===== src/rtl/rob_slot_ctrl_pkg.sv =====
// Shared defaults for the ROB slot controller: guarded size macros plus package constants.
`ifndef ROB_SLOT_CTRL_DEFS
`define ROB_SLOT_CTRL_DEFS
`define ROB_N_DEFAULT 4
`define ROB_PTR_DEFAULT 2
`endif

package rob_slot_ctrl_pkg;
  localparam int ROB_N   = `ROB_N_DEFAULT;
  localparam int ROB_PTR = `ROB_PTR_DEFAULT;
endpackage


===== src/rtl/rob_bin2onehot.sv =====
// Binary slot index to one-hot entry strobe; all-zero when en is low.
module rob_bin2onehot
  import rob_slot_ctrl_pkg::*;
#(
  parameter int N   = ROB_N,
  parameter int PTR = ROB_PTR
) (
  input  logic [PTR-1:0] idx,
  input  logic           en,
  output logic [N-1:0]   onehot
);

  always_comb begin
    onehot = '0;
    if (en) onehot[idx] = 1'b1;
  end

endmodule


===== src/rtl/rob_slot_ctrl.sv =====
// ROB slot controller: in-order allocate at tail, out-of-order completion, in-order retire at head.
module rob_slot_ctrl
  import rob_slot_ctrl_pkg::*;
#(
  parameter int N   = ROB_N,
  parameter int PTR = ROB_PTR
) (
  input  logic           clk,
  input  logic           rst,
  input  logic           flush,
  input  logic           alloc_valid,
  output logic           alloc_ready,
  output logic [PTR-1:0] alloc_idx,
  output logic [N-1:0]   alloc_onehot,
  input  logic           done_valid,
  input  logic [PTR-1:0] done_idx,
  output logic           done_err,
  output logic           retire_valid,
  input  logic           retire_ready,
  output logic [PTR-1:0] retire_idx,
  output logic [N-1:0]   retire_onehot,
  output logic [N-1:0]   valid_vec,
  output logic [N-1:0]   done_vec,
  output logic [PTR:0]   count,
  output logic           full,
  output logic           empty
);

  // Handshakes: a transfer fires on the cycle where valid and ready are both high.
  logic [PTR-1:0] head, tail;
  logic [PTR:0]   cnt_q;
  logic [N-1:0]   valid_q, done_q, done_set;
  logic           err_q;
  logic           alloc_fire, retire_fire, done_hit;

  assign full         = (cnt_q == (PTR+1)'(N));
  assign empty        = (cnt_q == '0);
  assign alloc_ready  = !full;
  assign alloc_fire   = alloc_valid & alloc_ready;
  assign retire_valid = valid_q[head] & done_q[head];
  assign retire_fire  = retire_valid & retire_ready;
  assign done_hit     = done_valid & valid_q[done_idx] & !flush;

  assign alloc_idx  = tail;
  assign retire_idx = head;
  assign count      = cnt_q;
  assign valid_vec  = valid_q;
  assign done_vec   = done_q;
  assign done_err   = err_q;

  rob_bin2onehot #(.N(N), .PTR(PTR)) u_alloc_dec (
    .idx(tail), .en(alloc_fire), .onehot(alloc_onehot)
  );

  rob_bin2onehot #(.N(N), .PTR(PTR)) u_retire_dec (
    .idx(head), .en(retire_fire), .onehot(retire_onehot)
  );

  rob_bin2onehot #(.N(N), .PTR(PTR)) u_done_dec (
    .idx(done_idx), .en(done_hit), .onehot(done_set)
  );

  // Retire reads the registered done bit, so a same-cycle completion to head retires next cycle.
  always_ff @(posedge clk) begin
    if (rst || flush) begin
      head    <= '0;
      tail    <= '0;
      cnt_q   <= '0;
      valid_q <= '0;
      done_q  <= '0;
      err_q   <= 1'b0;
    end else begin
      if (alloc_fire)  tail <= tail + 1'b1;
      if (retire_fire) head <= head + 1'b1;
      cnt_q   <= cnt_q + (PTR+1)'(alloc_fire) - (PTR+1)'(retire_fire);
      valid_q <= (valid_q & ~retire_onehot) | alloc_onehot;
      done_q  <= (done_q | done_set) & ~retire_onehot & ~alloc_onehot;
      err_q   <= done_valid & ~valid_q[done_idx];
    end
  end

endmodule


===== config.mk =====
export PLATFORM = asap7
export DESIGN_NAME = rob_slot_ctrl
export DESIGN_NICKNAME = d
export VERILOG_FILES = /design/src/rtl/rob_slot_ctrl_pkg.sv /design/src/rtl/rob_bin2onehot.sv /design/src/rtl/rob_slot_ctrl.sv
export SDC_FILE = /design/constraint.sdc
export NUM_CORES = 1
export LEC_CHECK = 0
export ABC_AREA = 1
export BUFFER_PORTS_ARGS = -buffer_cell BUFx2_ASAP7_75t_R
export CORE_ASPECT_RATIO = 0.7
export CORE_MARGIN = 2
export CORE_UTILIZATION = 58
export CORNER = TC
export DETAILED_ROUTE_END_ITERATION = 10
export PLACE_DENSITY_LB_ADDON = 0.08
export SLEW_MARGIN = 20
export SYNTH_ARGS = -nofsm -noshare
export SYNTH_HDL_FRONTEND = slang
export SYNTH_SLANG_ARGS = --single-unit
export TNS_END_PERCENT = 100

===== constraint.sdc =====
# times in ps, capacitances in fF
create_clock -name clk -period 765 [get_ports clk]
set_input_delay 0 -clock clk [delete_from_list [all_inputs] [get_ports clk]]
set_output_delay 0 -clock clk [all_outputs]
set_load 3 [all_outputs]

==> flow_summary_export.csv, run 1 <==
group,metric,value,unit
synthesis,synth_top_area_share,25.4,%
synthesis,syn_inst,152,
floorplanning,die_w,10.7,µm
sta,slew_headroom,50.2,%
route,ant_nets,0,
worst_setup_path,cp_slowest_cell,"DFFHQNx1",
worst_setup_path,start_kind,"flop",
synthesis,synth_area,18.4,µm²
worst_setup_path,cp_data_required_time,799,ps
power,leakagePower,20.3,nW
clock_tree,cts_max_level,1,
sta,fin_tns_setup,0,ps
route,drt_iter0_drc,26,
power,p_comb_share,18.5,%
synthesis,ys_ff_latch,16,
sta,rsz0062_at_grt,"false",
sta,period_needed,375,ps
worst_setup_path,crit_type,"reg -> reg",
sta,drv_slew,0,
sta,hold_violations,0,
clock_tree,cts_tree,"built",
flow_run,drv_cap,0,
sta,finalCritPeriodShare,49.0,%
final_layout,design.final.nets,205,
synthesis,synthAdderAreaFrac,1.11,%
grt,grt_pass1_wl,668,µm
route,wire_per_inst,1.80,µm
clock_tree,post_cts_resized,0,
sta,fin_skew,3.17,ps
sta,max_freq,2670,MHz
power,p_int,0.0351,mW
synthesis,syn_nets,161,
synthesis,synth_comb_area_leader,"simple AND/OR/NAND/NOR gates",
sta,finalSetupViolations,0,
hold_path,hold_path_class,"in -> reg",
floorplanning,core-area,28.7,µm²
clock_tree,cts_buffer_depth,2,
route,wirelength,409,µm
worst_setup_path,cp_max_fo,14,
clock_tree,clock_sinks,16,
synthesis,ys_types,27,
power,peakVddDrop,0.000730,V
grt,gr-usage-all-layers,5.65,%
route,drt_first_pass_iters,4,
route,drc,0,
power,clkPwrFrac,30.1,%
synthesis,avgSynthCellArea,0.121,µm²
route,drt-vias-per-instance,6.29,
clock_tree,clk_pin_slew,31,ps
synthesis,yosys.area_share.simple,38.0,%
final_layout,areaGrowthSynthToFinish,20.1,%
power,powerDensity,2260,nW/µm²
route,num_vias,1427,
floorplanning,ios,36,
synthesis,synth_warnings,1,
sta,hold_ws,9.37,ps
worst_setup_path,end_kind,"flop",
worst_setup_path,cpPeakStageDelay,124,ps
floorplanning,row_count,16,
synthesis,synth_top_cells_by_area,"DFFHQNx1, AOI21x1, NOR2x1",
clock_tree,insertion_delay,45,ps
place,gp_congestion,0.560,
final_layout,n_fill_cell,145,
grt,grt_pass1_vias,1342,
final_layout,drive_gt1_share,40.0,%
place,port_buffers,35,
clock_tree,cts_buffers,3,
floorplanning,die_h,8.71,µm
synthesis,synth.largest_area_cell,"DFFHQNx1",
place,dp_hpwl,352,µm
synthesis,yosysSeqAreaShare,25.4,%
worst_setup_path,crit_arrival,409,ps
sta,worstMarginPinSlew,159,ps
floorplanning,initial_utilization,64.1,%
clock_tree,cts-root-buf,"BUFx2",
grt,gr-total-overflow,0,
worst_setup_path,path_cells,"INVx4 > NOR2x1 > OAI21x1 > NAND2x1 > NAND2x2 > OAI21x1 > INVx1 > OA21x2 > FAx1 > NOR2x1",
grt,grt_max_degree,15,
synthesis,synth-xor-area-share,0.872,%
synthesis,synth-compound-area-share,21.1,%
power,p_switching,0.0147,mW
power,p_seq_share,51.4,%
status,outcome,"finished, final reports clean",
power,switching_share,29.4,%
final_layout,n_antenna_cell,0,
floorplanning,dieArea,93.4,µm²
[cells in the final DEF (no fill, tap or decap), types with 3 or more instances in the layout]
master / netlist / routed
BUFx2: 1 / 48
INVx1: 26 / 26
NOR2x1: 19 / 19
AOI21x1: 17 / 17
DFFHQNx1: 16 / 16
NAND2x1: 14 / 14
OAI21x1: 8 / 8
AO21x1: 7 / 7
NOR2x2: 5 / 5
AND3x1: 5 / 5
INVx2: 4 / 4
NAND2x2: 4 / 4
AND2x2: 4 / 4
INVx4: 3 / 3
NOR3x2: 3 / 3
[final cells by class]
| class | count | area (µm²) | share of cell area (%) |
|---|---|---|---|
| multi-input cells | 97 | 11.2 | 50.9 |
| flip-flops and latches | 16 | 4.67 | 21.1 |
| repair buffers | 45 | 3.28 | 14.9 |
| inverters | 33 | 1.63 | 7.40 |
| well taps | 32 | 0.933 | 4.23 |
| clock buffers | 4 | 0.335 | 1.52 |
[synth_stat cells]
master and instances:
AND4x1 1, NAND3x2 1, AND3x1 5, BUFx6f 3, DFFHQNx1 16, NOR2x2 5, BUFx3 1, NAND3x1 1
XOR2x2 1, OAI21x1 8, BUFx12f 1, NAND2x2 4, INVx2 4, OA21x2 2, AO21x1 7, INVx1 26
AND2x2 4, NOR2x1 19, AND3x4 2, NAND2x1 14, AOI21x1 17, INVx4 3, NOR3x1 1, AOI22x1 1
BUFx2 1, NOR3x2 3, FAx1 1
[stage by stage]
stage / std cells / setup WS [ps] / power [mW] / utilization, % / cell area (µm²)
6_report: 227 / 390 / 0.0498 / 76.9 / 22.1
3_3_place_gp: 213 / 403 / 0.0349 / 73.2 / 21.0
4_1_cts: 226 / 390 / 0.0497 / 76.7 / 22.0
5_1_grt: 227 / 375 / 0.0513 / 76.9 / 22.1
3_5_place_dp: 213 / 392 / 0.0351 / 73.2 / 21.0
2_1_floorplan: 152 / 458 / 0.0326 / - / 18.4
[critical path: cells and delay by family (launching register included)]
family | cells | cell delay [ps]
compound gates | 3 | 61
buf+inv | 2 | 48
flops | 1 | 124
simple gates | 4 | 74
fa+ha+maj | 1 | 55
[layer usage]
layer | wire, µm | track usage [%]
M2 | 145 | 11.9
M3 | 193 | 11.0
M4 | 52 | 3.52
M5 | 18 | 1.15
M6 | 0 | 0
M7 | 0 | 0
[cells by family after synthesis]
group / count (synthesis)
AOI/OAI and AO/OA: 35
xor gates and xnor gates: 1
adders and majority gates: 1
DFF: 16
and+or+nand+nor: 60
buffers and inverters: 39
[registers in the layout (all words and copies together), names as in the netlist]
name	count
count	3
valid_vec	4
alloc_idx	2
retire_idx	2
done_err	1
done_vec	4
[final timing paths]
check | from | slack (ps) | cells past startpoint | endpoint
setup / recovery | retire_idx[0] | 390 | 10 | count[1]
hold / removal | flush | 9 | 4 | done_vec[2]
hold reg to reg | alloc_idx[1] | 67 | 1 | alloc_idx[1]
setup reg to reg | retire_idx[0] | 390 | 10 | count[1]
[repair_timing]
item | in CTS | in global routing
setup buffers | 0 | 0
endpoints found under the setup margin | 0 | 0
hold endpoints to repair | 6 | 1
hold buffers | 9 | 1
[power by group through the flow]
stage          sequential (mW)  combinational [mW]  clock, mW
2_1_floorplan           0.0266             0.00597          0
4_1_cts                 0.0256             0.00912     0.0149
6_report                0.0256             0.00921     0.0150
3_5_place_dp            0.0267             0.00838          0
3_3_place_gp            0.0267             0.00822          0
5_1_grt                 0.0256             0.00963     0.0160
Note: power is estimated with default switching activity, not from simulation.
==> inputs of run 2 (changes only) <==
--- a/config.mk
+++ b/config.mk
@@ -9,7 +9,7 @@
 export BUFFER_PORTS_ARGS = -buffer_cell BUFx2_ASAP7_75t_R
 export CORE_ASPECT_RATIO = 0.7
 export CORE_MARGIN = 2
-export CORE_UTILIZATION = 58
+export CORE_UTILIZATION = 54
 export CORNER = TC
 export DETAILED_ROUTE_END_ITERATION = 10
 export PLACE_DENSITY_LB_ADDON = 0.08
==> constraint.sdc (replaced) <==
# times in ps, capacitances in fF
create_clock -name clk -period 350 [get_ports clk]
set_input_delay 0 -clock clk [delete_from_list [all_inputs] [get_ports clk]]
set_output_delay 0 -clock clk [all_outputs]
set_load 3 [all_outputs]
==> run 2 against run 1 <==
Final cell count increased by 2.2%; power increased by 120%; core utilization decreased by 6.3 points; sequential cell count unchanged; final area increased by 1.5%; fmax increased by 15%; critical path depth unchanged; critical path type unchanged; largest power group unchanged.
==> flow_summary_export.csv, run 2 (synthesized netlist as in run 1, its figures left out) <==
group,metric,value,unit
worst_setup_path,start_kind,"flop",
floorplanning,row_count,17,
hold_path,hp-start,"flush",
power,clkPwrFrac,30.3,%
sta,fin_tns_setup,0,ps
place,dp_slack,27.3,ps
worst_setup_path,crit_arrival,359,ps
clock_tree,clk_pin_slew,31,ps
worst_setup_path,cp_data_required_time,384,ps
route,drt-vias-per-instance,5.79,
worst_setup_path,critPathTopFamily,"simple AND/OR/NAND/NOR gates",
hold_path,hold_depth,4,
sta,hold_violations,0,
final_layout,areaGrowthSynthToFinish,21.8,%
worst_setup_path,cpPeakStageDelay,71,ps
sta,period_needed,325,ps
power,leakagePower,21.0,nW
sta,fin_skew,3.38,ps
worst_setup_path,end_kind,"flop",
grt,grt_pass1_vias,1353,
place,dp_cells,218,
worst_setup_path,r2r-end,"count[1]",
flow_run,drv_cap,0,
sta,rsz0062_at_grt,"false",
clock_tree,cts_tree,"built",
worst_setup_path,cp_num_buf_inv,2,
clock_tree,cts_max_level,1,
clock_tree,post_cts_resized,0,
grt,gr-usage-all-layers,5.14,%
route,wire_per_inst,1.68,µm
grt,grt_max_degree,12,
sta,drv_slew,0,
sta,finalCritPeriodShare,92.9,%
route,num_vias,1343,
final_layout,drive_gt1_share,40.9,%
sta,finalSetupViolations,0,
floorplanning,initial_utilization,57.9,%
sta,slew_headroom,59.9,%
power,fin_total_pwr,0.109,mW
place,gp_congestion,0.540,
worst_setup_path,cp_max_fo,7,
power,switching_share,29.4,%
floorplanning,ios,36,
final_layout,design.final.nets,208,
floorplanning,core-area,31.7,µm²
power,p_switching,0.0320,mW
worst_setup_path,crit_type,"reg -> reg",
grt,grt_pass1_wl,644,µm
worst_setup_path,path_cells,"BUFx3 > NOR2x1 > OAI21x1 > NAND2x1 > NAND2x2 > OAI21x1 > INVx1 > OA21x2 > FAx1 > NOR2x1",
route,drt_first_pass_iters,3,
final_layout,final_cell_mix,"BUFx2, INVx1, NOR2x1",
worst_setup_path,regToRegStartpoint,"retire_idx[0]",
power,peakVddDrop,0.00154,V
floorplanning,die_h,8.88,µm
worst_setup_path,reg2regPathDepth,10,
final_layout,n_antenna_cell,0,
place,placed_area,21.3,µm²
power,p_seq_share,51.4,%
status,outcome,"finished, final reports clean",
final_layout,fin_cells,232,
route,drc,0,
place,dp_hpwl,330,µm
final_layout,final_cell_area,22.4,µm²
floorplanning,dieArea,97.5,µm²
sta,setup_ws,25.0,ps
worst_setup_path,r2r_slack,25,ps
sta,max_freq,3080,MHz
worst_setup_path,cp_slowest_cell,"DFFHQNx1",
clock_tree,cts-root-buf,"BUFx2",
clock_tree,cts_buffer_depth,2,
floorplanning,die_w,11.0,µm
place,port_buffers,35,
worst_setup_path,startpoint,"retire_idx[0]",
route,drt_iter0_drc,18,
clock_tree,insertion_delay,46,ps
clock_tree,cts_buffers,3,
power,powerDensity,4860,nW/µm²
route,ant_nets,0,
final_layout,n_fill_cell,183,
route,wirelength,390,µm
hold_path,hold_path_class,"in -> reg",
sta,worstMarginPinSlew,128,ps
hold_path,hold_end,"done_vec[2]",
power,p_int,0.0768,mW
power,p_comb_share,18.3,%
clock_tree,clock_sinks,16,
final_layout,final_common_cell,"BUFx2",
grt,gr-total-overflow,0,
[run 2: changes by cell type in the layout (fill, tap and decap cells not counted)]
cell	previous run	this run
BUFx3	0	3
[run 2: worst max-delay path by stage]
stage	endpoint	slack, ps	depth (start not counted)
floorplan	count[1]	43	10
global placement	count[1]	35	10
detailed placement	count[1]	27	10
CTS	count[1]	25	10
global route	count[1]	12	10
finish	count[1]	25	10
[run 2: layer usage]
layer  GRT usage [%]  vias up  wire length (µm)
M5              1.81        0                18
M6                 0        0                 0
M2              11.0      695               157
M1                 -      553                 -
M4              2.56       22                39
M7                 0        -                 0
M3              9.66       73               174
[run 2: cell type report]
type / count / area, µm² / area share [%]
Multi-Input combinational cell: 97 / 11.2 / 50.1
Sequential cell: 16 / 4.67 / 20.8
Timing Repair Buffer: 48 / 3.54 / 15.8
Inverter: 33 / 1.63 / 7.29
Tap cell: 34 / 0.991 / 4.43
Clock buffer: 4 / 0.335 / 1.50
[run 2: stage by stage]
| stage | utilization (%) | hold WS, ps |
|---|---|---|
| 6_report | 70.6 | 6.12 |
| 5_1_grt | 70.6 | 7.90 |
| 4_1_cts | 70.6 | 5.62 |
| 3_3_place_gp | 67.2 | 22.4 |
| 2_1_floorplan | - | 2.56 |
| 3_5_place_dp | 67.2 | 22.8 |
[run 2: power by group through the flow]
stage / clock (mW) / sequential, mW / combinational [mW]
2_1_floorplan: 0 / 0.0582 / 0.0130
3_3_place_gp: 0 / 0.0583 / 0.0180
3_5_place_dp: 0 / 0.0583 / 0.0182
4_1_cts: 0.0332 / 0.0559 / 0.0200
5_1_grt: 0.0348 / 0.0560 / 0.0209
6_report: 0.0330 / 0.0559 / 0.0199
[run 2: worst register-to-register path, stage by stage, from the launching register on]
cell and delay, ps:
DFFHQNx1 71, BUFx3 36, NOR2x1 21, OAI21x1 13, NAND2x1 23, NAND2x2 16, OAI21x1 19, INVx1 17
OA21x2 29, FAx1 53, NOR2x1 16
[run 2: repair_timing]
action / 4_1_cts / 5_1_grt
setup buffers: 0 / 0
hold buffers: 10 / 0
hold endpoints to repair: 8 / 0
==> inputs of run 3 (changes only) <==
--- a/config.mk
+++ b/config.mk
@@ -6,11 +6,12 @@
 export NUM_CORES = 1
 export LEC_CHECK = 0
 export ABC_AREA = 1
-export BUFFER_PORTS_ARGS = -buffer_cell BUFx2_ASAP7_75t_R
+export BUFFER_PORTS_ARGS = -buffer_cell BUFx4_ASAP7_75t_R
 export CORE_ASPECT_RATIO = 0.7
 export CORE_MARGIN = 2
 export CORE_UTILIZATION = 54
 export CORNER = TC
+export CTS_BUF_LIST = BUFx8_ASAP7_75t_R BUFx16f_ASAP7_75t_R
 export DETAILED_ROUTE_END_ITERATION = 10
 export PLACE_DENSITY_LB_ADDON = 0.08
 export SLEW_MARGIN = 20
==> run 3 against run 2 <==
Combinational power up 3%; register-to-register slack worse by 5 ps; final area up 3.9%; clock-buffer cell count unchanged; hold slack worse by 1.1 ps; sequential share of layout area down 0.78 points; clock power up 74%; first-iteration DRC count down 72%; sequential cell count unchanged; fmax down 1.6%; core utilization up 2.8 points; via count down 0.15%; largest power group is now clock; highest routed layer unchanged.
==> flow_summary_export.csv, run 3 (synthesized netlist as in run 1, its figures left out) <==
group,metric,value,unit
sta,drv_slew,0,
power,clkPwrFrac,42.6,%
clock_tree,insertion_delay,44,ps
clock_tree,postCtsSetupRepairBufs,0,
flow_run,drv_cap,0,
hold_path,hold_path_class,"in -> reg",
floorplanning,row_count,17,
final_layout,n_fill_cell,182,
worst_setup_path,end_kind,"flop",
power,powerDensity,5780,nW/µm²
route,drt_first_pass_iters,2,
clock_tree,clock_sinks,16,
worst_setup_path,cp_slowest_cell,"DFFHQNx1",
power,p_seq_share,42.2,%
final_layout,final_common_cell,"BUFx4",
sta,fin_tns_setup,0,ps
clock_tree,cts_buffers,3,
worst_setup_path,cp_max_fo,7,
power,p_int,0.103,mW
sta,hold_ws,5.00,ps
sta,finalCritPeriodShare,94.4,%
floorplanning,die_w,11.0,µm
power,peakVddDrop,0.00281,V
place,gp_congestion,0.547,
grt,grt_max_degree,12,
sta,rsz0062_at_grt,"false",
route,drt_iter0_drc,5,
sta,worstMarginPinSlew,125,ps
clock_tree,cts_max_level,1,
grt,grt_pass1_vias,1347,
route,drt-vias-per-instance,5.96,
status,outcome,"finished, final reports clean",
clock_tree,cts_tree,"built",
power,p_switching,0.0315,mW
power,leakagePower,24.0,nW
route,ant_nets,0,
worst_setup_path,cpPeakStageDelay,85,ps
power,switching_share,23.4,%
power,p_comb_share,15.2,%
worst_setup_path,cp_data_required_time,381,ps
grt,gr-total-overflow,0,
floorplanning,ios,36,
sta,finalSetupViolations,0,
route,drc,0,
final_layout,n_antenna_cell,0,
place,dp_hpwl,350,µm
floorplanning,dieArea,97.5,µm²
grt,gr-usage-all-layers,5.30,%
clock_tree,cts-root-buf,"BUFx8",
clock_tree,post_cts_resized,0,
place,port_buffers,35,
worst_setup_path,crit_type,"reg -> reg",
sta,fin_skew,1.76,ps
floorplanning,die_h,8.88,µm
worst_setup_path,crit_arrival,361,ps
final_layout,final_cell_mix,"BUFx4, INVx1, NOR2x1",
floorplanning,initial_utilization,57.9,%
final_layout,areaGrowthSynthToFinish,26.6,%
route,wire_per_inst,1.80,µm
route,num_vias,1341,
sta,period_needed,330,ps
sta,slew_headroom,60.9,%
clock_tree,cts_buffer_depth,2,
final_layout,drive_gt1_share,38.7,%
final_layout,design.final.nets,201,
grt,grt_pass1_wl,666,µm
sta,max_freq,3030,MHz
worst_setup_path,path_cells,"INVx4 > NOR2x1 > OAI21x1 > NAND2x1 > NAND2x2 > OAI21x1 > INVx1 > OA21x2 > FAx1 > NOR2x1",
floorplanning,core-area,31.7,µm²
sta,hold_violations,0,
clock_tree,clk_pin_slew,14,ps
route,wirelength,404,µm
worst_setup_path,start_kind,"flop",
run 3: power by group through the flow:
| stage | sequential (mW) | combinational [mW] | clock (mW) |
|---|---|---|---|
| 6_report | 0.0567 | 0.0205 | 0.0573 |
| 5_1_grt | 0.0567 | 0.0214 | 0.0594 |
| 4_1_cts | 0.0567 | 0.0205 | 0.0576 |
| 3_5_place_dp | 0.0583 | 0.0200 | 0 |
| 3_3_place_gp | 0.0583 | 0.0197 | 0 |
| 2_1_floorplan | 0.0582 | 0.0130 | 0 |
run 3: per-stage QoR:
stage,worst slack (ps),std cells,power [mW],utilization [%],instance area [µm²]
6_report,19.7,225,0.135,73.3,23.3
5_1_grt,7.19,225,0.137,73.3,23.3
3_3_place_gp,31.6,218,0.0780,70.5,22.4
2_1_floorplan,43.3,152,0.0712,-,18.4
4_1_cts,20.0,225,0.135,73.3,23.3
3_5_place_dp,18.7,218,0.0783,70.5,22.4
run 3: layout make-up:
cell class                      count  area, µm²  area share, %
Sequential cell                    16       4.67           20.1
Tap cell                           34      0.991           4.26
Timing Repair Buffer               41       4.05           17.4
Multi-Input combinational cell     97       11.2           48.2
Inverter                           33       1.63           7.02
Clock buffer                        4      0.700           3.01
run 3: worst paths after layout:
kind	start	cells past startpoint	slack, ps	end
setup reg to reg	retire_idx[0]	10	20	count[1]
hold reg to reg	alloc_idx[1]	1	67	alloc_idx[1]
setup / recovery	retire_idx[0]	10	20	count[1]
hold / removal	rst	3	5	alloc_idx[0]
run 3: per-layer routing:
| metal | wire [µm] | track usage, % |
|---|---|---|
| M7 | 0 | 0 |
| M4 | 40 | 2.64 |
| M5 | 22 | 1.81 |
| M3 | 186 | 10.8 |
| M6 | 0 | 0 |
| M2 | 155 | 10.5 |
run 3: critical path: cells and delay by family, from the launching register on:
kind                       cells  cell delay (ps)
and+or+nand+nor                4               74
buffers and inverters          2               41
adders and majority gates      1               54
DFF                            1               85
AOI/OAI and AO/OA              3               60
run 3: timing repair:
item                                    4_1_cts  5_1_grt
endpoints found under the setup margin        0        0
hold endpoints to repair                      2        0
hold buffers                                  3        0
